--- src/rtl/mem_access_ctrl.sv ---
// Memory-access controller in front of the byte-lane data RAM: drives lane-replicated
// stores, splits misaligned half/word accesses into byte beats and returns extended loads.
module mem_access_ctrl (
  input  logic        clk,
  input  logic        rst_n,
  input  logic        req_valid,
  output logic        req_ready,
  input  logic        req_we,
  input  logic [1:0]  req_size,
  input  logic        req_unsigned,
  input  logic [31:0] req_addr,
  input  logic [31:0] req_wdata,
  output logic        resp_valid,
  output logic [31:0] resp_rdata,
  output logic        resp_err,
  output logic        resp_split,
  output logic        ram_we,
  output logic [2:0]  ram_mode,
  output logic [31:0] ram_address,
  output logic [31:0] ram_wdata,
  input  logic [31:0] ram_rdata
);

  typedef enum logic [1:0] {
    ST_IDLE  = 2'd0,
    ST_ISSUE = 2'd1,
    ST_RESP  = 2'd2
  } state_t;

  typedef struct packed {
    logic        we;
    logic [2:0]  mode;
    logic [31:0] address;
    logic [31:0] wdata;
  } ram_cmd_t;

  localparam ram_cmd_t CMD_IDLE = '{we: 1'b0, mode: 3'b100, address: 32'd0, wdata: 32'd0};

  state_t      state_r, state_nxt;
  logic        we_r;
  logic [1:0]  size_r;
  logic        uns_r;
  logic        split_r;
  logic [31:0] addr_r;
  logic [31:0] wdata_r;
  logic [1:0]  beat_r;
  logic [1:0]  last_r;
  logic [31:0] buf_r;
  ram_cmd_t    cmd_r, cmd_nxt;
  logic        ready_r;
  logic        resp_valid_r, resp_valid_nxt;
  logic [31:0] resp_rdata_r, resp_rdata_nxt;
  logic        resp_err_r, resp_err_nxt;
  logic        resp_split_r, resp_split_nxt;
  logic        accept_s;
  logic        mis_s;
  logic [31:0] asm_s;

  // RAM command for one beat; split beats are single bytes walking up from the base address.
  function automatic ram_cmd_t beat_cmd(input logic        we,
                                        input logic [1:0]  size,
                                        input logic        split,
                                        input logic [31:0] addr,
                                        input logic [31:0] wdata,
                                        input logic [1:0]  beat);
    ram_cmd_t    cmd;
    logic [31:0] sel;
    sel    = wdata >> {beat, 3'b000};
    cmd.we = we;
    if (split) begin
      cmd.address = addr + {30'd0, beat};
      cmd.mode    = 3'b001;
      cmd.wdata   = {4{sel[7:0]}};
    end else begin
      cmd.address = addr;
      case (size)
        2'b00: begin
          cmd.mode  = 3'b001;
          cmd.wdata = {4{wdata[7:0]}};
        end
        2'b01: begin
          cmd.mode  = 3'b010;
          cmd.wdata = {2{wdata[15:0]}};
        end
        default: begin
          cmd.mode  = 3'b100;
          cmd.wdata = wdata;
        end
      endcase
    end
    return cmd;
  endfunction

  // The RAM already sign-extends aligned byte/half reads; split results are extended here.
  function automatic logic [31:0] load_result(input logic [1:0]  size,
                                              input logic        uns,
                                              input logic        split,
                                              input logic [31:0] raw);
    logic [31:0] res;
    case (size)
      2'b00: begin
        if (uns) begin
          res = {24'd0, raw[7:0]};
        end else if (split) begin
          res = {{24{raw[7]}}, raw[7:0]};
        end else begin
          res = raw;
        end
      end
      2'b01: begin
        if (uns) begin
          res = {16'd0, raw[15:0]};
        end else if (split) begin
          res = {{16{raw[15]}}, raw[15:0]};
        end else begin
          res = raw;
        end
      end
      default: res = raw;
    endcase
    return res;
  endfunction

  // Next-state, next RAM command and next response values.
  always_comb begin
    state_nxt      = state_r;
    cmd_nxt        = CMD_IDLE;
    accept_s       = 1'b0;
    resp_valid_nxt = 1'b0;
    resp_rdata_nxt = 32'd0;
    resp_err_nxt   = 1'b0;
    resp_split_nxt = 1'b0;
    mis_s          = ((req_size == 2'b01) && req_addr[0]) ||
                     ((req_size == 2'b10) && (req_addr[1:0] != 2'b00));
    asm_s          = buf_r;
    asm_s[{beat_r, 3'b000} +: 8] = ram_rdata[7:0];
    case (state_r)
      ST_IDLE: begin
        if (req_valid) begin
          accept_s = 1'b1;
          if (req_size == 2'b11) begin
            state_nxt      = ST_RESP;
            resp_valid_nxt = 1'b1;
            resp_err_nxt   = 1'b1;
          end else begin
            state_nxt = ST_ISSUE;
            cmd_nxt   = beat_cmd(req_we, req_size, mis_s, req_addr, req_wdata, 2'd0);
          end
        end else begin
          state_nxt = ST_IDLE;
        end
      end
      ST_ISSUE: begin
        if (beat_r == last_r) begin
          state_nxt      = ST_RESP;
          resp_valid_nxt = 1'b1;
          resp_split_nxt = split_r;
          if (we_r) begin
            resp_rdata_nxt = 32'd0;
          end else begin
            resp_rdata_nxt = load_result(size_r, uns_r, split_r, split_r ? asm_s : ram_rdata);
          end
        end else begin
          state_nxt = ST_ISSUE;
          cmd_nxt   = beat_cmd(we_r, size_r, split_r, addr_r, wdata_r, beat_r + 2'd1);
        end
      end
      ST_RESP: state_nxt = ST_IDLE;
      default: state_nxt = ST_IDLE;
    endcase
  end

  // State, request latch, beat/assembly tracking and registered outputs.
  always_ff @(posedge clk or negedge rst_n) begin
    if (!rst_n) begin
      state_r      <= ST_IDLE;
      we_r         <= 1'b0;
      size_r       <= 2'b00;
      uns_r        <= 1'b0;
      split_r      <= 1'b0;
      addr_r       <= 32'd0;
      wdata_r      <= 32'd0;
      beat_r       <= 2'd0;
      last_r       <= 2'd0;
      buf_r        <= 32'd0;
      cmd_r        <= CMD_IDLE;
      ready_r      <= 1'b1;
      resp_valid_r <= 1'b0;
      resp_rdata_r <= 32'd0;
      resp_err_r   <= 1'b0;
      resp_split_r <= 1'b0;
    end else begin
      state_r      <= state_nxt;
      cmd_r        <= cmd_nxt;
      ready_r      <= (state_nxt == ST_IDLE);
      resp_valid_r <= resp_valid_nxt;
      resp_rdata_r <= resp_rdata_nxt;
      resp_err_r   <= resp_err_nxt;
      resp_split_r <= resp_split_nxt;
      if (accept_s) begin
        we_r    <= req_we;
        size_r  <= req_size;
        uns_r   <= req_unsigned;
        split_r <= mis_s;
        addr_r  <= req_addr;
        wdata_r <= req_wdata;
        beat_r  <= 2'd0;
        buf_r   <= 32'd0;
        last_r  <= mis_s ? ((req_size == 2'b01) ? 2'd1 : 2'd3) : 2'd0;
      end else if (state_r == ST_ISSUE) begin
        beat_r <= beat_r + 2'd1;
        if (split_r && !we_r) begin
          buf_r <= asm_s;
        end
      end
    end
  end

  assign req_ready   = ready_r;
  assign resp_valid  = resp_valid_r;
  assign resp_rdata  = resp_rdata_r;
  assign resp_err    = resp_err_r;
  assign resp_split  = resp_split_r;
  assign ram_we      = cmd_r.we;
  assign ram_mode    = cmd_r.mode;
  assign ram_address = cmd_r.address;
  assign ram_wdata   = cmd_r.wdata;

endmodule

--- config.mk ---
export PLATFORM = ihp-sg13g2
export DESIGN_NAME = mem_access_ctrl
export DESIGN_NICKNAME = d
export VERILOG_FILES = /design/src/rtl/mem_access_ctrl.sv
export SDC_FILE = /design/constraint.sdc
export NUM_CORES = 1
export LEC_CHECK = 0
export BUFFER_PORTS_ARGS = -buffer_cell sg13g2_buf_4
export CORE_UTILIZATION = 56
export DETAILED_ROUTE_END_ITERATION = 6
export PLACE_DENSITY = 0.82
export SLEW_MARGIN = 20
export SYNTH_ARGS = -nofsm -noshare
export SYNTH_HDL_FRONTEND = slang
export SYNTH_SLANG_ARGS = --single-unit
--- constraint.sdc ---
create_clock -name clk -period 1.6 [get_ports clk]
set_input_delay 0.32 -clock clk [delete_from_list [all_inputs] [get_ports clk]]
set_output_delay 0.32 -clock clk [all_outputs]
set_load 0.02 [all_outputs]
---- After elaboration in Yosys (flattened, before gate mapping) ----
Cells that the tools add are included.
W data, S select, Z words.
word-level totals
  register bits after elaboration ......... 211
  output and inout port bits .............. 104
  logic and storage cells ................. 84
cells by class
  mux-type cells .......................... 40
  shift operators ......................... 3
  add/sub/neg operators ................... 3
  reductions and logical operators ........ 13
  eq/ne operators ......................... 6
operators by type and width
  cell                      number
  $mux W32                  11
  $mux W68                  3
  $pmux W32 S2              3
  $pmux W68 S2              1
  $mux W67                  2
  $add A32 B2 Y32           1
  $bwmux W32                1
  $shift A8 B7 Y32 const A  1
  $shiftx A8 B7 Y32         1
  $shr A32 B5 Y8            1
  $mux W2                   7
  $pmux W3 S2               2
  $logic_not A2 Y1          4
  $mux W1                   8
  $neg A5 Y7                1
  $eq A2 B1 Y1 const B      3
  $reduce_bool A2 Y1        3
  $eq A2 B2 Y1 const B      2
  $pmux W2 S2               1
  $logic_and A1 B1 Y1       3
  $add A2 B1 Y2 const B     1
  $eq A2 B2 Y1              1
  $pmux W1 S2               1
  $reduce_and A2 Y1         1
  2 further kinds           2

---- Logic depth before layout (Yosys ltp) ----
Gate-level depths: netlist of the first run.
  depth after elaboration ................. 10
  mapped depth ............................ 10
  gate-level depth less buffers ........... 5

---- Worst setup path after synthesis of the first run ----
OpenSTA, ideal clock, no wires.
  path type ............................... in2reg
  from .................................... input port req_addr[0]
  to ...................................... register cmd_r (netlist bit ram_wdata[19])
  cell stages on the path ................. 7
  setup time .............................. 0.119 ns
  setup slack ............................. 0.362 ns
  required time ........................... 1.481 ns
  arrival time ............................ 1.119 ns
  cells stage by stage .................... buf_2 > or2_1 > a21oi_1 > buf_2 > buf_2 > mux2_1 > a21o_1
RTL lines
  what                    RTL line  source
  start: declaration      11        input logic [31:0] req_addr,
  end signal: assignment  194       cmd_r <= cmd_nxt;
  end: declaration        49        ram_cmd_t cmd_r, cmd_nxt;

==> results of run 1 <==
-- Yosys cell counts, types with 3 or more instances --
cell | instances | share of area, %
mux4_1 | 8 | 1.6
buf_4 | 14 | 1.1
nor2_1 | 15 | 0.58
or2_1 | 14 | 0.67
buf_8 | 7 | 0.87
buf_2 | 27 | 1.3
and4_1 | 8 | 0.61
buf_1 | 35 | 1.3
a21oi_1 | 54 | 2.6
nor2_2 | 9 | 0.52
xor2_1 | 28 | 2.1
xnor2_1 | 6 | 0.46
nand3_1 | 32 | 1.5
nor3_1 | 5 | 0.24
mux2_1 | 114 | 11
and3_1 | 3 | 0.20
a221oi_1 | 7 | 0.54
inv_1 | 42 | 1.2
dfrbpq_1 | 209 | 54
a21o_1 | 15 | 1.0
nand4_1 | 17 | 0.98
nand2b_1 | 15 | 0.72
a22oi_1 | 61 | 3.5
and2_1 | 25 | 1.2
nor2b_1 | 8 | 0.38
nand2_1 | 104 | 4.0
a21oi_2 | 10 | 0.77
o21ai_1 | 86 | 4.1
-- stage by stage --
stage / setup WS (ns) / hold WS, ns / util [%]
6_report: 0.162 / 0.187 / 70.8
5_1_grt: 0.0359 / 0.156 / 70.8
4_1_cts: 0.137 / 0.160 / 70.8
3_5_place_dp: 0.141 / 0.290 / 66.5
3_3_place_gp: 0.216 / 0.286 / 66.5
2_1_floorplan: 0.362 / 0.270 / -
-- routing by layer --
layer / vias to the layer above / global-route usage (%) / share of wire, %
Metal5: - / 0 / 0.092
Metal4: 3 / 0.101 / 3.4
Metal3: 234 / 17.1 / 44
Metal2: 4001 / 29.0 / 53
Metal1: 4205 / - / -
-- worst paths after layout --
check	startpoint	end	slack [ns]	cells past startpoint
max	beat_r[0]$_DFFE_PN0P_	ram_address[5]$_DFF_PN0_	0.16	7
min	req_addr[10]	ram_address[10]$_DFF_PN0_	0.19	3
max reg2reg	beat_r[0]$_DFFE_PN0P_	ram_address[5]$_DFF_PN0_	0.16	7
min reg2reg	buf_r[19]$_DFFE_PN0P_	buf_r[19]$_DFFE_PN0P_	0.29	2
max in group asynchronous	rst_n	ram_wdata[22]$_DFF_PN0_	0.77	4
min in group asynchronous	rst_n	ram_wdata[11]$_DFF_PN0_	0.37	2
-- flip-flops by register name, summed over array words and instances, names as in the netlist --
register,cells
addr_r,32
beat_r,2
buf_r,32
last_r,2
ram_address,32
ram_mode,3
ram_wdata,32
ram_we,1
req_ready,1
resp_err,1
resp_rdata,32
resp_split,1
resp_valid,1
size_r,2
state_r,1
uns_r,1
wdata_r,32
we_r,1
-- worst max-delay path, stage by stage, from the launching register on --
cell and delay (ns):
dfrbpq_1 0.25, o21ai_1 0.11, a221oi_1 0.24, buf_8 0.15, buf_1 0.16, nand4_1 0.17, xor2_1 0.13, o21ai_1 0.09
-- power groups by stage --
stage | registers, W | clock network (W) | logic, W
3_5_place_dp | 0.0105 | 0 | 0.00646
3_3_place_gp | 0.0104 | 0 | 0.00633
2_1_floorplan | 0.0106 | 0 | 0.00397
5_1_grt | 0.0106 | 0.00454 | 0.00705
6_report | 0.0104 | 0.00435 | 0.00652
4_1_cts | 0.0104 | 0.00437 | 0.00650
-- cells by family (layout without fill, tap and decap cells) --
kind of cell           Yosys count  count (layout)  share of synthesized area [%]
AND/OR/NAND/NOR                263             263                           12.2
AO/OA/AOI/OAI                  233             233                           12.5
flip-flops                     209             209                           54.1
multiplexers                   122             122                           12.5
XOR/XNOR                        34              34                           2.61
buffers and inverters          127             411                           6.07
-- area by class of cell --
| class | count | area [um^2] |
|---|---|---|
| sequential | 209 | 10200 |
| fill | 1453 | 9710 |
| multi-input combinational | 652 | 7540 |
| timing repair buffer | 333 | 4110 |
| clock buffer | 34 | 1430 |
| inverter | 43 | 236 |
| clock inverter | 1 | 5.44 |
==> flow_metrics.env, run 1 <==
export IMPL_wl_metal4_um=1410
export IMPL_synth_flop_cell="dfrbpq_1"
export IMPL_swShare_pct=26.6
export IMPL_drc=0
export IMPL_io_pins=207
export IMPL_metal2_length_um=21800
export IMPL_final_cells=1272
export IMPL_grt_pass1_wl_um=62700
export IMPL_ant_nets=0
export IMPL_total_power_w=0.0213
export IMPL_p_switching_w=0.00566
export IMPL_dieWidth_um=219
export IMPL_worstPathArrival_ns=1.60
export IMPL_firstDrtPassIters=4
export IMPL_dp_cells=1237
export IMPL_synth_fp_nets=1091
export IMPL_seqPwrFrac_pct=48.9
export IMPL_clkTransAtPathRegs_ns=0.03
export IMPL_clock_sinks=209
export IMPL_timing_fmax_ghz=0.696
export IMPL_p_leak_nw=809
export IMPL_drive_gt1_share_pct=22.9
export IMPL_stdcell_area_um2=23600
export IMPL_initial_utilization_pct=56.9
export IMPL_worst_pin_slew_ns=0.374
export IMPL_viasPerCell=6.64
export IMPL_yosysWarnings=1
export IMPL_ys_seq_area_share_pct=54.1
export IMPL_postCtsResizedCells=0
export IMPL_drv_fanout=0
export IMPL_cts_root_buf="buf_8"
export IMPL_finalMaxSlewViolations=0
export IMPL_taps=0
export IMPL_post_dp_cell_area_um2=22100
export IMPL_antenna_found_initial=0
export IMPL_setup_violations_final=0
export IMPL_overflow=0
export IMPL_clockBufferDepth=3
export IMPL_place_gp_congestion=0.520
export IMPL_grt_max_degree=9
export IMPL_place_hpwl_um=32300
export IMPL_ctsHoldBuffers=0
export IMPL_hold_viol_final=0
export IMPL_numPortBuffers=206
export IMPL_rows=48
export IMPL_cts_made_buffers=32
export IMPL_drt_iter0_drc=531
export IMPL_vias=8443
export IMPL_die_area_um2=47900
export IMPL_hp_class="in -> reg"
export IMPL_p_comb_share_pct=30.6
export IMPL_cp_end_kind="register"
export IMPL_layout_commonest_cell="dfrbpq_1"
export IMPL_slew_headroom_pct=85.1
export IMPL_syn_area_um2=18900
export IMPL_cp_data_required_time_ns=1.77
export IMPL_cts_tree="done"
export IMPL_synthCells=988
export IMPL_grt_pass1_vias=8502
export IMPL_synth_cell_types=35
export IMPL_path_max_fanout=8
export IMPL_ys_ff_latch=209
export IMPL_power_frac_clock_pct=20.4
export IMPL_wire_per_inst_um=32.3
export IMPL_crit_type="reg -> reg"
export IMPL_grt_use_total_pct=11.2
export IMPL_layout_common_cells="209 x dfrbpq_1, 207 x buf_4, 114 x mux2_1, 104 x nand2_1, 103 x buf_1"
export IMPL_postCtsSetupBuffers=0
export IMPL_pwr_density_cell_nw_per_um2=903
export IMPL_cap_violations=0
export IMPL_clk_latency_ns=0.30
export IMPL_critPathLaunchType="register"
export IMPL_syn_avg_cell_area_um2=19.2
export IMPL_fp_dieH_um=219
export IMPL_coreArea_um2=33300
export IMPL_p_int_w=0.0156
export IMPL_peakVddDrop_uv=16800
export IMPL_outcome="complete, no violations"
export IMPL_rsz0062_at_grt="false"
export IMPL_nets=1374
export IMPL_fin_worst_skew_ns=0.00953
export IMPL_post_route_period_util_pct=89.9
export IMPL_htreeDepth=2
export IMPL_min_period_ns=1.44
export IMPL_finalSetupTns_ns=0
export IMPL_wl_um=41100
export IMPL_metal3_length_um=17900
export IMPL_area_delta_synth_final_pct=24.5
export IMPL_antenna_cells=0
No activity file was read; power rests on OpenSTA's default activity.
==> run 2: changes to the inputs <==
--- a/config.mk
+++ b/config.mk
@@ -6,9 +6,10 @@
 export NUM_CORES = 1
 export LEC_CHECK = 0
 export BUFFER_PORTS_ARGS = -buffer_cell sg13g2_buf_4
-export CORE_UTILIZATION = 56
+export CORE_UTILIZATION = 60
 export DETAILED_ROUTE_END_ITERATION = 6
-export PLACE_DENSITY = 0.82
+export GPL_TIMING_DRIVEN = 0
+export PLACE_DENSITY = 0.87
 export SLEW_MARGIN = 20
 export SYNTH_ARGS = -nofsm -noshare
 export SYNTH_HDL_FRONTEND = slang
==> constraint.sdc (replaced) <==
create_clock -name clk -period 1.8 [get_ports clk]
set_input_delay 0.36 -clock clk [delete_from_list [all_inputs] [get_ports clk]]
set_output_delay 0.36 -clock clk [all_outputs]
set_load 0.02 [all_outputs]
==> run 2 against run 1 <==
Design area increased by 1.4%; flip-flop and latch count unchanged; sequential share of layout area decreased by 0.61 points; via count increased by 7.0%; non-clock buffer count increased by 38; largest cell class unchanged; highest routed layer unchanged.
==> flow_metrics.env, run 2 (synthesis gave the netlist of run 1 again) <==
export IMPL_min_period_ns=1.75
export IMPL_overflow=0
export IMPL_viasPerCell=6.90
export IMPL_grt_pass1_vias=8952
export IMPL_grt_use_total_pct=13.4
export IMPL_outcome="complete, no violations"
export IMPL_worstPathArrival_ns=1.92
export IMPL_fin_worst_skew_ns=0.00839
export IMPL_fp_dieH_um=213
export IMPL_vias=9035
export IMPL_grt_pass1_wl_um=68900
export IMPL_layout_commonest_cell="buf_4"
export IMPL_setup_violations_final=0
export IMPL_wl_um=46900
export IMPL_place_gp_congestion=0.508
export IMPL_p_leak_nw=646
export IMPL_peakVddDrop_uv=44400
export IMPL_dp_slack_ns=-0.403
export IMPL_clockBufferDepth=3
export IMPL_nets=1412
export IMPL_cts_made_buffers=32
export IMPL_finalMaxSlewViolations=0
export IMPL_die_area_um2=45200
export IMPL_area_delta_synth_final_pct=26.2
export IMPL_clk_latency_ns=0.30
export IMPL_rows=46
export IMPL_cp_end_kind="register"
export IMPL_setup_ws_ns=0.0477
export IMPL_post_route_period_util_pct=97.4
export IMPL_drt_iter0_drc=694
export IMPL_clkTransAtPathRegs_ns=0.03
export IMPL_path_max_fanout=8
export IMPL_initial_utilization_pct=61.5
export IMPL_numPortBuffers=195
export IMPL_antenna_cells=0
export IMPL_drc=0
export IMPL_layout_common_cells="211 x buf_4, 209 x dfrbpq_1, 116 x buf_1, 114 x mux2_1, 104 x nand2_1"
export IMPL_hold_viol_final=0
export IMPL_hp_class="in -> reg"
export IMPL_dp_cells=1270
export IMPL_htreeDepth=2
export IMPL_cap_violations=0
export IMPL_firstDrtPassIters=5
export IMPL_crit_type="reg -> reg"
export IMPL_final_cells=1310
export IMPL_clock_sinks=209
export IMPL_taps=0
export IMPL_pwr_density_cell_nw_per_um2=815
export IMPL_dieWidth_um=213
export IMPL_slew_headroom_pct=83.7
export IMPL_cts_tree="done"
export IMPL_cts_root_buf="buf_8"
export IMPL_drive_gt1_share_pct=24.1
export IMPL_ant_nets=0
export IMPL_worst_pin_slew_ns=0.410
export IMPL_cp_data_required_time_ns=1.97
export IMPL_timing_fmax_ghz=0.571
export IMPL_critPathLaunchType="register"
export IMPL_grt_max_degree=9
export IMPL_place_hpwl_um=36500
export IMPL_wire_per_inst_um=35.8
export IMPL_drv_fanout=0
export IMPL_io_pins=207
export IMPL_final_core_utilization_pct=77.6
export IMPL_finalSetupTns_ns=0
export IMPL_coreArea_um2=30800
export IMPL_antenna_found_initial=0
-- run 2: changes by cell type in the layout (fill, tap and decap cells not counted) --
cell | previous run | this run
buf_1 | 103 | 116
buf_16 | 29 | 30
buf_2 | 13 | 36
buf_4 | 207 | 211
buf_8 | 15 | 12
-- run 2: through the flow --
stage | instance area (um^2) | power (W) | hold slack [ns]
floorplan | 18900 | 0.0129 | 0.270
global placement | 21800 | 0.0150 | 0.277
detailed placement | 22400 | 0.0154 | 0.290
CTS | 23800 | 0.0193 | 0.207
global route | 23900 | 0.0201 | 0.198
finish | 23900 | 0.0195 | 0.228
-- run 2: final timing paths --
check | start | to | slack, ns | depth (start not counted)
max in group asynchronous | rst_n | ram_wdata[5]$_DFF_PN0_ | 0.58 | 5
min in group asynchronous | rst_n | resp_rdata[8]$_DFF_PN0_ | 0.58 | 3
hold / removal | req_addr[25] | ram_address[25]$_DFF_PN0_ | 0.23 | 3
setup / recovery | beat_r[1]$_DFFE_PN0P_ | ram_address[17]$_DFF_PN0_ | 0.05 | 9
hold reg to reg | buf_r[16]$_DFFE_PN0P_ | buf_r[16]$_DFFE_PN0P_ | 0.30 | 2
setup reg to reg | beat_r[1]$_DFFE_PN0P_ | ram_address[17]$_DFF_PN0_ | 0.05 | 9
-- run 2: layout make-up --
cell class              count  area (um^2)
inverters                  43          236
clock inverters             1         5.44
plain buffers              84          913
repair buffers            287         3530
clock buffers              34         1430
fillers                  1179         6900
flip-flops and latches    209        10200
multi-input cells         652         7540
-- run 2: routing by layer --
metal	vias to the layer above	share of wire (%)	GRT usage, %	routed length (um)
Metal3	456	43	20.2	20000
Metal1	4282	-	-	-
Metal5	-	0.098	0	46
Metal2	4288	51	34.5	23800
Metal4	9	6.6	0.597	3080
-- run 2: critical path, cell delays in order (launching register included) --
cell	delay, ns
dfrbpq_1	0.18
buf_8	0.07
buf_1	0.17
xnor2_1	0.22
a21o_1	0.17
buf_2	0.11
buf_1	0.21
buf_2	0.17
buf_1	0.20
o21ai_1	0.11
-- run 2: timing repair --
action,CTS,global route
hold buffers,0,0
resized for setup,3,9
pin swaps,1,2
setup buffers,2,3
setup endpoints to repair,28,70
-- run 2: where the power goes --
part	internal (W)	switching (W)	total (W)
Sequential	0.00852	0.000674	0.00920
Clock	0.00253	0.00134	0.00388
Combinational	0.00302	0.00339	0.00641
==> run 3: changes to the inputs <==
--- a/config.mk
+++ b/config.mk
@@ -6,9 +6,11 @@
 export NUM_CORES = 1
 export LEC_CHECK = 0
 export BUFFER_PORTS_ARGS = -buffer_cell sg13g2_buf_4
+export CORE_ASPECT_RATIO = 0.8
 export CORE_UTILIZATION = 60
 export DETAILED_ROUTE_END_ITERATION = 6
 export GPL_TIMING_DRIVEN = 0
+export HOLD_SLACK_MARGIN = 0.12
 export PLACE_DENSITY = 0.87
 export SLEW_MARGIN = 20
 export SYNTH_ARGS = -nofsm -noshare
==> run 3 against run 2 <==
Critical path depth stayed put; total power hardly changed; utilization is 0.093 points higher; cell count is 0.38% lower; via count is 1.3% lower; highest routed layer unchanged; die area is 0.17% higher; fmax is 1.8% higher; routed wire length is 1.1% lower; non-clock buffer count is 5 lower; first-iteration DRC count is 7.3% lower; clock-buffer cell count stayed put.
==> flow_metrics.env, run 3 (synthesis gave the netlist of run 1 again) <==
export IMPL_fp_dieH_um=194
export IMPL_dp_slack_ns=-0.283
export IMPL_nets=1407
export IMPL_metal2_length_um=22100
export IMPL_setup_ws_ns=0.0781
export IMPL_antenna_found_initial=0
export IMPL_drive_gt1_share_pct=24.3
export IMPL_r2r_start="beat_r[1]$_DFFE_PN0P_"
export IMPL_wl_metal4_um=2550
export IMPL_die_area_um2=45300
export IMPL_drv_fanout=0
export IMPL_cp_end_kind="register"
export IMPL_ant_nets=0
export IMPL_timing_fmax_ghz=0.581
export IMPL_post_route_period_util_pct=95.7
export IMPL_metal3_length_um=21500
export IMPL_coreArea_um2=30700
export IMPL_crit_path_start="beat_r[1]$_DFFE_PN0P_"
export IMPL_vias=8917
export IMPL_dp_cells=1268
export IMPL_layout_common_cells="212 x buf_4, 209 x dfrbpq_1, 114 x mux2_1, 110 x buf_1, 104 x nand2_1"
export IMPL_crit_type="reg -> reg"
export IMPL_wire_per_inst_um=35.5
export IMPL_pwr_density_cell_nw_per_um2=816
export IMPL_fin_worst_skew_ns=0.00815
export IMPL_place_gp_congestion=0.516
export IMPL_layout_commonest_cell="buf_4"
export IMPL_finalMaxSlewViolations=0
export IMPL_grt_use_total_pct=13.2
export IMPL_path_delay_family="buffers and inverters"
export IMPL_htreeDepth=2
export IMPL_min_from="req_addr[16]"
export IMPL_numPortBuffers=195
export IMPL_overflow=0
export IMPL_io_pins=207
export IMPL_crit_buf_inv=6
export IMPL_peakVddDrop_uv=22000
export IMPL_clkTransAtPathRegs_ns=0.03
export IMPL_ctsHoldBuffers=0
export IMPL_taps=0
export IMPL_cap_violations=0
export IMPL_worst_pin_slew_ns=0.374
export IMPL_min_period_ns=1.72
export IMPL_grt_max_degree=9
export IMPL_clock_sinks=209
export IMPL_grt_pass1_wl_um=68400
export IMPL_drt_iter0_drc=643
export IMPL_wl_um=46400
export IMPL_cts_tree="done"
export IMPL_outcome="complete, no violations"
export IMPL_slew_headroom_pct=85.1
export IMPL_crit_path_max_incr_delay_ns=0.23
export IMPL_finalSetupTns_ns=0
export IMPL_path_cells="buf_8, buf_2, xnor2_1, a21o_1, buf_2, buf_1, buf_2, buf_1, o21ai_1"
export IMPL_nFillCells=1154
export IMPL_clockBufferDepth=3
export IMPL_grt_pass1_vias=8895
export IMPL_hold_viol_final=0
export IMPL_viasPerCell=6.83
export IMPL_drc=0
export IMPL_critPathLaunchType="register"
export IMPL_area_delta_synth_final_pct=26.1
export IMPL_initial_utilization_pct=61.6
export IMPL_antenna_cells=0
export IMPL_place_hpwl_um=36500
export IMPL_hp_class="in -> reg"
export IMPL_firstDrtPassIters=5
export IMPL_cp_data_required_time_ns=1.97
export IMPL_dieWidth_um=234
export IMPL_cts_root_buf="buf_8"
export IMPL_worstPathArrival_ns=1.89
export IMPL_rows=41
export IMPL_crit_path_top_delay_cell="xnor2_1"
export IMPL_clk_latency_ns=0.30
export IMPL_p_leak_nw=650
export IMPL_final_cells=1305
export IMPL_crit_top_cell="buf_2"
export IMPL_setup_violations_final=0
export IMPL_cts_made_buffers=32
export IMPL_path_max_fanout=8
run 3: changes by cell type in the layout (fill, tap and decap cells not counted), sizes merged:
cell and change:
buf -5
run 3: area by class of cell:
cell class / count / area, um^2 / share of cell area, %
sequential: 209 / 10200 / 42.9
multi-input combinational: 652 / 7540 / 31.6
timing repair buffer: 282 / 3500 / 14.7
clock buffer: 34 / 1430 / 6.01
buffer: 84 / 913 / 3.82
inverter: 43 / 236 / 0.988
clock inverter: 1 / 5.44 / 0.0228
run 3: path summary, 6_finish.rpt:
| kind | to | depth (start not counted) | slack [ns] |
|---|---|---|---|
| worst min-delay path | ram_address[16]$_DFF_PN0_ | 3 | 0.23 |
| worst min register to register | resp_rdata[1]$_DFF_PN0_ | 2 | 0.29 |
| worst max register to register | ram_address[23]$_DFF_PN0_ | 9 | 0.08 |
| min in group asynchronous | wdata_r[22]$_DFFE_PN0P_ | 2 | 0.44 |
| max in group asynchronous | resp_rdata[22]$_DFF_PN0_ | 6 | 0.34 |
| worst max-delay path | ram_address[23]$_DFF_PN0_ | 9 | 0.08 |
run 3: per-stage QoR:
stage | util, % | hold WS [ns] | instance area [um^2] | power, W
finish | 77.7 | 0.229 | 23900 | 0.0195
global route | 77.7 | 0.200 | 23900 | 0.0201
CTS | 77.6 | 0.208 | 23800 | 0.0193
detailed placement | 72.8 | 0.288 | 22400 | 0.0154
global placement | 70.8 | 0.282 | 21800 | 0.0150
floorplan | - | 0.270 | 18900 | 0.0129
run 3: per-layer routing:
metal	part of all wire, %	track usage, %	vias up
Metal2	48	31.6	4222
Metal5	0.66	0.222	-
Metal3	46	21.8	407
Metal4	5.5	0.553	19
Metal1	-	-	4269
run 3: worst reg2reg max path: stages (launching register included):
cell	delay (ns)
dfrbpq_1	0.19
buf_8	0.07
buf_2	0.13
xnor2_1	0.23
a21o_1	0.16
buf_2	0.11
buf_1	0.22
buf_2	0.19
buf_1	0.19
o21ai_1	0.11
run 3: where the power goes:
group          switching (W)  internal, W
clock network        0.00134      0.00253
logic                0.00337      0.00301
registers           0.000692      0.00852
total                0.00540       0.0141
run 3: repair_timing:
action                     4_1_cts  5_1_grt
setup endpoints to repair       44       53
gates resized for setup          6        8
cloned                           0        0
setup buffers                    2        0
pin swaps                        1        1
